`src/rtl/game_pkg.sv`:
```
// Shared types for the game command path: move directions, FIFO entry layout,
// sequencer states and the ASCII move decoder.
package game_pkg;

   typedef enum logic [1:0] {DIR_N, DIR_E, DIR_S, DIR_W} dir_t;

   localparam logic [7:0] CH_N = 8'h4E;
   localparam logic [7:0] CH_E = 8'h45;
   localparam logic [7:0] CH_S = 8'h53;
   localparam logic [7:0] CH_W = 8'h57;

   // nop marks an entry with no move that only carries a sequence end
   typedef struct packed {
      logic last;
      logic nop;
      dir_t dir;
   } cmd_entry_t;

   localparam int ENTRY_W = $bits(cmd_entry_t);

   typedef enum logic [1:0] {ST_IDLE, ST_ISSUE, ST_WAIT} seq_state_t;

   // Returns {recognised, dir}; only uppercase N/E/S/W are moves.
   function automatic logic [2:0] decode_char(input logic [7:0] ch);
      logic [2:0] res;
      res = 3'b000;
      case (ch)
         CH_N:    res = {1'b1, DIR_N};
         CH_E:    res = {1'b1, DIR_E};
         CH_S:    res = {1'b1, DIR_S};
         CH_W:    res = {1'b1, DIR_W};
         default: res = 3'b000;
      endcase
      return res;
   endfunction

endpackage

```
`src/rtl/game_cmd_fifo.sv`:
```
// Show-ahead command FIFO; the head entry is visible on rdata whenever not empty.
module game_cmd_fifo
   import game_pkg::*;
#(
   parameter int DEPTH = 4
) (
   input  logic               clk,
   input  logic               rst_n,
   input  logic               push,
   input  logic [ENTRY_W-1:0] wdata,
   input  logic               pop,
   output logic [ENTRY_W-1:0] rdata,
   output logic               full,
   output logic               empty
);

   localparam int PW = $clog2(DEPTH);

   logic [ENTRY_W-1:0] mem [DEPTH];
   logic [PW-1:0]      wr_ptr;
   logic [PW-1:0]      rd_ptr;
   logic [PW:0]        count;
   logic               do_push;
   logic               do_pop;

   assign full    = (count == (PW+1)'(DEPTH));
   assign empty   = (count == '0);
   assign do_push = push && !full;
   assign do_pop  = pop && !empty;
   assign rdata   = mem[rd_ptr];

   // DEPTH is a power of two, so the pointers wrap by natural overflow
   always_ff @(posedge clk or negedge rst_n) begin
      if (!rst_n) begin
         wr_ptr <= '0;
         rd_ptr <= '0;
         count  <= '0;
      end else begin
         if (do_push) wr_ptr <= wr_ptr + 1'b1;
         if (do_pop)  rd_ptr <= rd_ptr + 1'b1;
         case ({do_push, do_pop})
            2'b10:   count <= count + 1'b1;
            2'b01:   count <= count - 1'b1;
            default: count <= count;
         endcase
      end
   end

   always_ff @(posedge clk) begin
      if (do_push) mem[wr_ptr] <= wdata;
   end

endmodule

```
`src/rtl/game_cmd_sequencer.sv`:
```
// Turns a stream of N/E/S/W characters into one-at-a-time moves for the game,
// waiting for step completion and flagging bad characters and stalled steps.
module game_cmd_sequencer
   import game_pkg::*;
#(
   parameter int DEPTH   = 4,
   parameter int TIMEOUT = 64,
   parameter int CNT_W   = 16
) (
   input  logic             clk,
   input  logic             rst_n,
   input  logic             cmd_valid,
   output logic             cmd_ready,
   input  logic [7:0]       cmd_char,
   input  logic             cmd_last,
   output logic             move_valid,
   input  logic             move_ready,
   output logic [1:0]       move_dir,
   output logic             move_last,
   input  logic             step_done,
   output logic             seq_done,
   output logic             err_bad_char,
   output logic             err_timeout,
   output logic [CNT_W-1:0] moves_cnt,
   output logic             busy
);

   localparam int              TW        = (TIMEOUT > 1) ? $clog2(TIMEOUT) : 1;
   localparam logic [TW-1:0]   TIMER_END = TW'(TIMEOUT - 1);

   seq_state_t         state;
   seq_state_t         state_next;
   cmd_entry_t         hold;
   cmd_entry_t         head;
   cmd_entry_t         wentry;
   logic [ENTRY_W-1:0] fifo_rdata;
   logic               fifo_full;
   logic               fifo_empty;
   logic               fifo_push;
   logic               fifo_pop;
   logic [2:0]         dec;
   logic               char_ok;
   dir_t               char_dir;
   logic               cmd_fire;
   logic [TW-1:0]      timer;
   logic               load_hold;
   logic               timer_clr;
   logic               step_count;
   logic               seq_set;

   // Both channels transfer on a cycle where valid && ready; a producer holds
   // its payload stable while valid is high and ready is low.
   assign cmd_ready = !fifo_full;
   assign cmd_fire  = cmd_valid && cmd_ready;

   assign dec      = decode_char(cmd_char);
   assign char_ok  = dec[2];
   assign char_dir = dir_t'(dec[1:0]);

   // A bad character only occupies a slot when it ends a sequence
   assign fifo_push = cmd_fire && (char_ok || cmd_last);
   assign wentry    = {cmd_last, !char_ok, (char_ok ? char_dir : DIR_N)};

   game_cmd_fifo #(
      .DEPTH (DEPTH)
   ) u_fifo (
      .clk   (clk),
      .rst_n (rst_n),
      .push  (fifo_push),
      .wdata (wentry),
      .pop   (fifo_pop),
      .rdata (fifo_rdata),
      .full  (fifo_full),
      .empty (fifo_empty)
   );

   assign head = fifo_rdata;

   always_comb begin
      state_next  = state;
      fifo_pop    = 1'b0;
      load_hold   = 1'b0;
      timer_clr   = 1'b0;
      step_count  = 1'b0;
      seq_set     = 1'b0;
      err_timeout = 1'b0;
      case (state)
         ST_IDLE: begin
            if (!fifo_empty) begin
               fifo_pop  = 1'b1;
               load_hold = 1'b1;
               if (head.nop) seq_set    = head.last;
               else          state_next = ST_ISSUE;
            end
         end
         ST_ISSUE: begin
            if (move_ready) begin
               state_next = ST_WAIT;
               timer_clr  = 1'b1;
            end
         end
         ST_WAIT: begin
            // step_done takes priority over a coincident timeout
            if (step_done) begin
               step_count = 1'b1;
               seq_set    = hold.last;
               state_next = ST_IDLE;
            end else if (timer == TIMER_END) begin
               err_timeout = 1'b1;
               seq_set     = hold.last;
               state_next  = ST_IDLE;
            end
         end
         default: state_next = ST_IDLE;
      endcase
   end

   always_ff @(posedge clk or negedge rst_n) begin
      if (!rst_n) begin
         state        <= ST_IDLE;
         hold         <= '0;
         timer        <= '0;
         moves_cnt    <= '0;
         seq_done     <= 1'b0;
         err_bad_char <= 1'b0;
      end else begin
         state <= state_next;
         if (load_hold) hold <= head;
         if (timer_clr)              timer <= '0;
         else if (state == ST_WAIT)  timer <= timer + 1'b1;
         if (step_count && (moves_cnt != '1)) moves_cnt <= moves_cnt + 1'b1;
         seq_done     <= seq_set;
         err_bad_char <= cmd_fire && !char_ok;
      end
   end

   assign move_valid = (state == ST_ISSUE);
   assign move_dir   = move_valid ? hold.dir : 2'b00;
   assign move_last  = move_valid && hold.last;
   assign busy       = !fifo_empty || (state != ST_IDLE);

endmodule
```
`config.mk`:
```
export PLATFORM = ihp-sg13g2
export DESIGN_NAME = game_cmd_sequencer
export DESIGN_NICKNAME = d
export VERILOG_FILES = /design/src/rtl/game_pkg.sv /design/src/rtl/game_cmd_fifo.sv /design/src/rtl/game_cmd_sequencer.sv
export SDC_FILE = /design/constraint.sdc
export NUM_CORES = 1
export LEC_CHECK = 0
export ABC_AREA = 0
export BUFFER_PORTS_ARGS = -buffer_cell sg13g2_buf_2
export CAP_MARGIN = 20
export CORE_MARGIN = 17
export CORE_UTILIZATION = 30
export CTS_BUF_LIST = sg13g2_buf_8
export DETAILED_ROUTE_END_ITERATION = 8
export PLACE_DENSITY = 0.48
export RECOVER_POWER = 100
export SLEW_MARGIN = 20
export SYNTH_ARGS = -nofsm -noshare
export SYNTH_HDL_FRONTEND = slang
export SYNTH_SLANG_ARGS = --single-unit
export TNS_END_PERCENT = 30
```
`constraint.sdc`:
```
create_clock -name clk -period 2.3 [get_ports clk]
set_input_delay 0.115 -clock clk [delete_from_list [all_inputs] [get_ports clk]]
set_output_delay 0.115 -clock clk [all_outputs]
set_load 0.02 [all_outputs]
```
## Word-level counts from Yosys, hierarchy flattened

Memory sizes are Yosys's and may differ from the RTL's.
Cells that the tools add are included.

- Add/sub/neg operators: 6
- Reductions and logical operators: 18
- Eq/ne operators: 15
- Muxes and demuxes: 28

Operators by type and width:

| kind | count |
|---|---|
| $eq 8x7->1 const B | 4 |
| $add 16x1->16 const B | 1 |
| $ne 16x16->1 const B | 1 |
| $mux 1 | 15 |
| $mux 2 | 7 |
| $mux 6 | 2 |
| $pmux 3 s4 | 1 |
| $logic_and 1x1->1 | 7 |
| $add 6x1->6 const B | 1 |
| $eq 6x6->1 const B | 1 |
| $pmux 2 s3 | 1 |
| $pmux 3 s2 | 1 |
| $reduce_bool 2->1 | 3 |
| $add 2x1->2 const B | 2 |
| $eq 2x1->1 const B | 2 |
| $eq 2x2->1 const B | 2 |
| $ne 2x2->1 const B | 2 |
| $reduce_and 4->1 | 1 |
| $add 3x1->3 const B | 1 |
| $eq 3x3->1 const B | 1 |
| $logic_not 1->1 | 3 |
| $logic_not 3->1 | 1 |
| $ne 3x3->1 const B | 1 |
| $sub 3x1->3 const B | 1 |
| 4 further kinds | 5 |

- Input bits: 14
- Memories kept: 1
- Output and inout port bits: 25
- Register bits after elaboration: 36
- Memory bits (writable): 16
- Logic and storage cells: 78

Memories:

| memory | words | width | rd ports | clocked after Yosys merged registers in | write ports | RTL line | text |
|---|---|---|---|---|---|---|---|
| u_fifo.mem | 4 | 4 | 1 | 0 | 1 | game_cmd_fifo.sv:19 | `logic [ENTRY_W-1:0] mem [DEPTH];` |

## Logic depth before layout (Yosys ltp)

Gate-level depths: netlist (run 1).

- Word-level depth: 7
- Gate-level depth with buffers: 7

## Modules after synthesis

A second synthesis (run 1) with hierarchy kept.

- Cell total of the unflattened synthesis: 250
- Area, all modules: 4,838.9 um2

By module, submodules not included:

| module | area an instance (um2) | cells an instance | instances | seq. area each (um2) |
|---|---|---|---|---|
| game_cmd_sequencer | 2,746.9 | 161 | 1 | 1,420.7 |
| game_cmd_fifo | 2,092.0 | 89 | 1 | 1,126.7 |

## Least setup slack after synthesis (run 1)

No wires, ideal clock.

- Kind: register -> register
- Start: register u_fifo.count[0]
- End: memory u_fifo.mem[1][2] (netlist name)
- Data arrival time: 1,058 ps
- Path slack: 1,119 ps
- Cell stages (with the launch flop): 8
- Data required time: 2,178 ps
- Clock period less this slack: 1,181 ps
- Path through: dfrbpq_1 -> nor2_1 -> nand2_1 -> nand2_1 -> nor2_2 -> and3_1 -> buf_4 -> mux2_1

- Word-level cells in the longest chain between the ends: 7

Ends and longest elaborated chain:

| element | RTL line | text |
|---|---|---|
| from (decl) | game_cmd_fifo.sv:22 | `logic [PW:0] count;` |
| from (signal assigned) | game_cmd_fifo.sv:42 | `2'b10: count <= count + 1'b1;` |
| from (signal assigned) | game_cmd_fifo.sv:43 | `2'b01: count <= count - 1'b1;` |
| from (signal assigned) | game_cmd_fifo.sv:44 | `default: count <= count;` |
| $eq 3x3->1 * | game_cmd_fifo.sv:26 | `assign full = (count == (PW+1)'(DEPTH));` |
| $logic_not 1->1 * | game_cmd_sequencer.sv:53 | `assign cmd_ready = !fifo_full;` |
| net cmd_ready | game_cmd_sequencer.sv:13 | `output logic cmd_ready,` |
| $logic_and 1x1->1 | game_cmd_sequencer.sv:54 | `assign cmd_fire = cmd_valid && cmd_ready;` |
| $logic_and 1x1->1 | game_cmd_sequencer.sv:61 | `assign fifo_push = cmd_fire && (char_ok \|\| cmd_last);` |
| $logic_and 1x1->1 * | game_cmd_fifo.sv:28 | `assign do_push = push && !full;` |
| $mux 1 * | game_cmd_fifo.sv:50 | `if (do_push) mem[wr_ptr] <= wdata;` |
| $mux 1 (implied by the code) * | game_cmd_fifo.sv:50 |  |
| to (decl) | game_cmd_fifo.sv:19 |  |

The timed path passes the listed nets; every way through them passes the cells marked *.

## Worst setup path after layout (run 1)

- Start: register u_fifo.count[0]
- End: memory u_fifo.mem[2][2] (netlist name)

- Word-level cells in the longest chain between the ends: 7

Ends and longest elaborated chain:

| element | RTL line |
|---|---|
| $eq 3x3->1 * | game_cmd_fifo.sv:26 |
| $logic_not 1->1 * | game_cmd_fifo.sv:28, game_cmd_sequencer.sv:53 |
| $logic_and 1x1->1 | game_cmd_sequencer.sv:54 |
| $logic_and 1x1->1 | game_cmd_sequencer.sv:61 |
| $logic_and 1x1->1 * | game_cmd_fifo.sv:28 |
| $mux 1 * | game_cmd_fifo.sv:50 |
| $mux 1 (implied by the code) * | game_cmd_fifo.sv:50 |

Mark *: on every way between the ends. The rest lies on a longest branch, timed or not.

==> qor.csv, run 1 <==
metric,value,unit
status,completed,
Yosys cell types,33,
crit share post-route,60.11,%
"critical path fanouts, max",5,
initial antenna violation count,0,
vias in the first global route,1805,
routed wire length,7.113,mm
largest family of logic cells by synthesized area,simple AND/OR/NAND/NOR gates,
DR WL/cell,24.70,um
Total Die Area,24590,um^2
Finish-stage setup viols,0,
critical path's most frequent cell,nand2_1,
CTS hold repair buffers,0,
tap cells,0,
Synth top area share,56.30,%
commonest cells in the netlist,"dfrbpq_1, mux2_1, nand2_1, xnor2_1, nand3_1",
Metal3 wire length,3.413,mm
effective utilization at floorplan,31.55,%
first-pass GRT wire length,11.54,mm
Tot Pwr,2701,uW
Mapped Area,4525,um^2
vias,1686,
FP Rows,31,
Mapped Cells,221,
uppermost layer routed,Metal4,
ratio of cells with drive above 1 in the final layout,8.681,%
"antenna viol nets, final",0,
Area Growth Syn to Fin,13.35,%
clk_skew,0.002708,ns
Synth Register Bits,52,
core area,14340,um^2
Synth warnings,1,
PortBufs,38,
crit path cell chain,nor2_1 > nand2_1 > nand2_1 > nor4_1 > mux2_1,
clk buf depth,2,
First DRT Iteration DRCs,60,
Num CTS Buffers,9,
max_cap viols,0,
critical path type,flip-flop to flip-flop,
final net count,300,
mux share of post-synthesis cell area,11.43,%
post-synthesis sequential area ratio,56.30,%
Fin Setup TNS,0,ns
DR vias/cell,5.854,
# DRC,0,
I/O pin total,39,
largest net degree at the start of global routing,9,
"Clk Latency, worst-skew pair",0.18,ns
CP Data Arrival Time,1.44,ns
CP max-delay cell,nor4_1,
htree depth,3,
drt pass-1 iters,4,
fill cell total of the finished layout,925,
Post-DP HPWL,5.509,mm
synth top area cells,"dfrbpq_1, mux2_1, xnor2_1, mux4_1, nand3_1",
grt ovf,0,
DRT Metal2 WL,3.654,mm
Hold Path Class,input port to flip-flop,
Total GRT Usage,4.175,%
dpl ws,0.9380,ns
routability cong.,0.5141,
ANT cells,0,
DP Area,4971,um^2
Lkg Pwr,0.5950,uW
post-synthesis simple-gate area fraction,18.68,%
"Top FF cell, synth",dfrbpq_1,
Compound-Gate Fraction of Synth Area,4.490,%
postcts setup bufs,0,
Chip Width,156.8,um
CTS tree,done,
area share of xor/xnor cells in the synthesized design,6.736,%
Die Y,156.8,um
max_slew headroom,76.35,%
Root Driver,buf_8,
CP bufs+invs,0,
Worst EP required,2.36,ns
Post-Syn Area per Cell,20.48,um^2
fmax,723.3,MHz
fin worst setup slack,0.9175,ns
critical path launch point type,flip-flop,
Finished Cell Area,5129,um^2
WL Metal4,45,um
Critical Path Max Stage Delay,0.51,ns
clk slew on worst S/H paths,0.03,ns
worst-margin pin slew,0.5931,ns
Non-Filler Instances,288,
top-count cell post-synth,dfrbpq_1,
Slew Limit Fails,0,
Worst Setup End Kind,flip-flop,
Cells after DPL,275,
Sink Count,52,
Final min period,1.383,ns
max-fanout violation count,0,
RSZ-0062 raised after global routing,no,
VDD IR max,4367,uV
cell area power density,526.6,nW/um^2
Worst path top cell family by delay,simple AND/OR/NAND/NOR gates,
"Hold Vio Cnt, Final",0,
"area leader, netlist",dfrbpq_1,
cts repair resizes,0,
-- power by group --
group	switching, uW	total (uW)	internal (uW)
combinational	227	518	291
clock	219	512	293
sequential	138	1670	1530
-- layout make-up --
type	instances	area (um^2)	area share, %
Clock buffer	9	212.3	4.139
Clock inverter	4	21.77	0.4245
Inverter	9	48.99	0.9551
Multi-Input combinational cell	154	1842	35.90
Sequential cell	52	2547	49.66
Tie cell	16	116.1	2.264
Timing Repair Buffer	44	341.1	6.650
-- cell usage in the layout, fill, tap and decap left out, types with 2 or more instances in the layout --
master / Yosys / layout
inv_1: 9 / 13
dfrbpq_1: 52 / 52
nor2b_1: 6 / 7
nand4_1: 3 / 3
and2_1: 10 / 10
tiehi: 1 / 16
xnor2_1: 14 / 14
or3_1: 3 / 3
nand2b_1: 8 / 8
and4_1: 2 / 2
nor2_1: 11 / 12
mux2_1: 19 / 19
and3_1: 4 / 4
nand3_1: 12 / 12
mux4_1: 4 / 4
buf_1: 3 / 32
buf_2: 0 / 12
nor4_1: 2 / 4
a21oi_1: 11 / 11
buf_8: 0 / 9
a221oi_1: 2 / 2
o21ai_1: 7 / 7
xor2_1: 7 / 7
nor3_1: 5 / 5
nand2_1: 14 / 14
-- state kept, by name (all words and copies together), names as in the netlist, 2 cells and up --
signal	count
hold	3
timer	6
u_fifo.count	3
u_fifo.wr_ptr	2
u_fifo.rd_ptr	2
moves_cnt	16
state	2
u_fifo.mem	16
-- metal layers --
| layer | global-route usage [%] | vias to the layer above |
|---|---|---|
| Metal5 | 0 | - |
| Metal4 | 0 | 0 |
| Metal3 | 7.104 | 18 |
| Metal2 | 9.882 | 742 |
| Metal1 | - | 926 |
-- worst reg2reg max path, delay by kind of cell, from the launching register on --
kind | cells | stage delay [ns]
and+or+nand+nor | 4 | 0.77
muxes | 1 | 0.27
DFF | 1 | 0.22
-- final timing paths --
kind                            slack [ns]       startpoint  depth (start not counted)          endpoint
min in group asynchronous             0.26            rst_n                          1      moves_cnt[7]
worst max-delay path                  0.92  u_fifo.count[0]                          5  u_fifo.mem[2][2]
max in group asynchronous             1.47            rst_n                          3  u_fifo.rd_ptr[1]
worst min register to register        0.29     moves_cnt[5]                          1      moves_cnt[5]
worst max register to register        0.92  u_fifo.count[0]                          5  u_fifo.mem[2][2]
worst min-delay path                  0.12       move_ready                          2          timer[3]
-- cell families (layout without fill, tap and decap cells) --
| family | count (synthesis) | count (layout) |
|---|---|---|
| DFF | 52 | 52 |
| and+or+nand+nor | 88 | 88 |
| muxes | 24 | 24 |
| xor gates and xnor gates | 21 | 21 |
| other | 1 | 16 |
| AOI/OAI and AO/OA | 21 | 21 |
| buffers and inverters | 14 | 66 |
-- through the flow --
step	hold slack, ns	util, %
2_1_floorplan	0.1862	-
3_3_place_gp	0.2806	34.66
3_5_place_dp	0.2797	34.66
4_1_cts	0.1115	36.29
5_1_grt	0.1152	35.76
6_report	0.1194	35.76
No activity file was read; power rests on OpenSTA's default activity.
==> inputs of run 2 (changes only) <==
- PLACE_DENSITY: 0.48 -> 0.5
- clock period: 2.3 -> 1.14 ns (I/O delays scaled with it)
==> qor.csv, run 2 (synthesized netlist as in run 1, its figures left out) <==
metric,value,unit
First DRT Iteration DRCs,89,
critical path launch point type,flip-flop,
Top Registers,"moves_cnt x16, u_fifo.mem x16, timer x6",
Cells after DPL,312,
routability cong.,0.5009,
fmax,943.5,MHz
core area,14340,um^2
largest net degree at the start of global routing,9,
final net count,342,
Sink Count,52,
RSZ-0062 raised after global routing,yes,
CP Data Arrival Time,1.12,ns
# DRC,0,
Chip Width,156.8,um
Fin Hold WS,0.05693,ns
critical path type,flip-flop to flip-flop,
Metal3 Resource Use GR,7.349,%
Finish-stage setup viols,0,
max_slew headroom,89.86,%
PortBufs,38,
drt pass-1 iters,4,
Reg2Reg Depth,6,
crit share post-route,92.97,%
VDD IR max,12330,uV
ANT cells,0,
Num CTS Buffers,9,
Tot Pwr,5583,uW
"antenna viol nets, final",0,
ratio of cells with drive above 1 in the final layout,15.76,%
vias in the first global route,1994,
DR WL/cell,22.62,um
"Hold Vio Cnt, Final",0,
Worst Setup End Kind,flip-flop,
status,completed,
FP Rows,31,
first-pass GRT wire length,12.17,mm
effective utilization at floorplan,31.55,%
Metal4 usage,0,%
Hold Path Class,input port to flip-flop,
I/O pin total,39,
hold path cells,3,
"critical path fanouts, max",4,
clk slew on worst S/H paths,0.03,ns
dpl ws,-0.02257,ns
grt ovf,0,
worst-margin pin slew,0.2543,ns
initial antenna violation count,0,
"commonest non-fill, non-tap cells in the layout","buf_1, dfrbpq_1, buf_2",
GRT busiest layer,Metal2,
Lkg Pwr,0.5762,uW
"most common cell after layout, fill and taps aside",buf_1,
cell area power density,1010,nW/um^2
Non-Filler Instances,330,
max-fanout violation count,0,
Worst EP required,1.20,ns
Die Y,156.8,um
htree depth,3,
Total Die Area,24590,um^2
Area Growth Syn to Fin,22.13,%
vias,1799,
Post-DP HPWL,5.848,mm
Total GRT Usage,4.382,%
Metal2 GRT Util,10.51,%
"Clk Latency, worst-skew pair",0.17,ns
routed wire length,7.465,mm
Slew Limit Fails,0,
clk_skew,0.002607,ns
DR vias/cell,5.452,
tap cells,0,
Final min period,1.060,ns
Root Driver,buf_8,
clk buf depth,2,
max_cap viols,0,
CTS tree,done,
fin worst setup slack,0.08017,ns
run 2: changes by cell type in the layout (fill, tap and decap cells not counted), moves of 3 or more:
cell    previous run  this run
nor4_1             4         1
nor4_2             0         3
buf_2             12        27
buf_1             32        59
run 2: metrics by stage:
step,setup TNS [ns],utilization (%),area (um^2)
2_1_floorplan,0,-,4638
3_3_place_gp,-0.09883,36.60,5249
3_5_place_dp,-0.08548,36.60,5249
4_1_cts,0,38.30,5494
5_1_grt,-0.1325,38.53,5527
6_report,0,38.53,5527
run 2: worst max-delay path, stage by stage, from the launching register on:
cell and delay, ns:
dfrbpq_1 0.18, nand3_1 0.14, nor4_2 0.19, and2_2 0.16, buf_2 0.08, and4_1 0.15, nor2_1 0.04
run 2: layout make-up:
type	count	area (um^2)
clock inverters	4	21.77
clock buffers	9	212.3
tie cells	16	116.1
inverters	9	48.99
flip-flops and latches	52	2549
multi-input cells	154	1905
fillers	906	8816
repair buffers	86	673.1
run 2: final timing paths:
check                        startpoint             to  slack, ns
max                        moves_cnt[5]  moves_cnt[13]       0.08
max in group asynchronous         rst_n       timer[3]       0.66
min                           cmd_valid   err_bad_char       0.06
min in group asynchronous         rst_n   moves_cnt[7]       0.16
min reg2reg                     hold[3]       seq_done       0.30
max reg2reg                moves_cnt[5]  moves_cnt[13]       0.08
run 2: routing by layer:
layer,vias up,wire length (um),share of wire (%)
Metal2,773,3945,53
Metal3,11,3471,46
Metal1,1015,-,-
Metal4,0,48,0.64
Metal5,-,0,0
run 2: timing repair:
action                     4_1_cts  5_1_grt
resized for setup                1       11
setup endpoints to repair        1       19
pin swaps                        0        4
setup buffers                    1        4
hold buffers                     0        0
run 2: power by group:
group | switching [uW] | internal (uW)
clock network | 441 | 592
registers | 191 | 3090
logic | 583 | 682
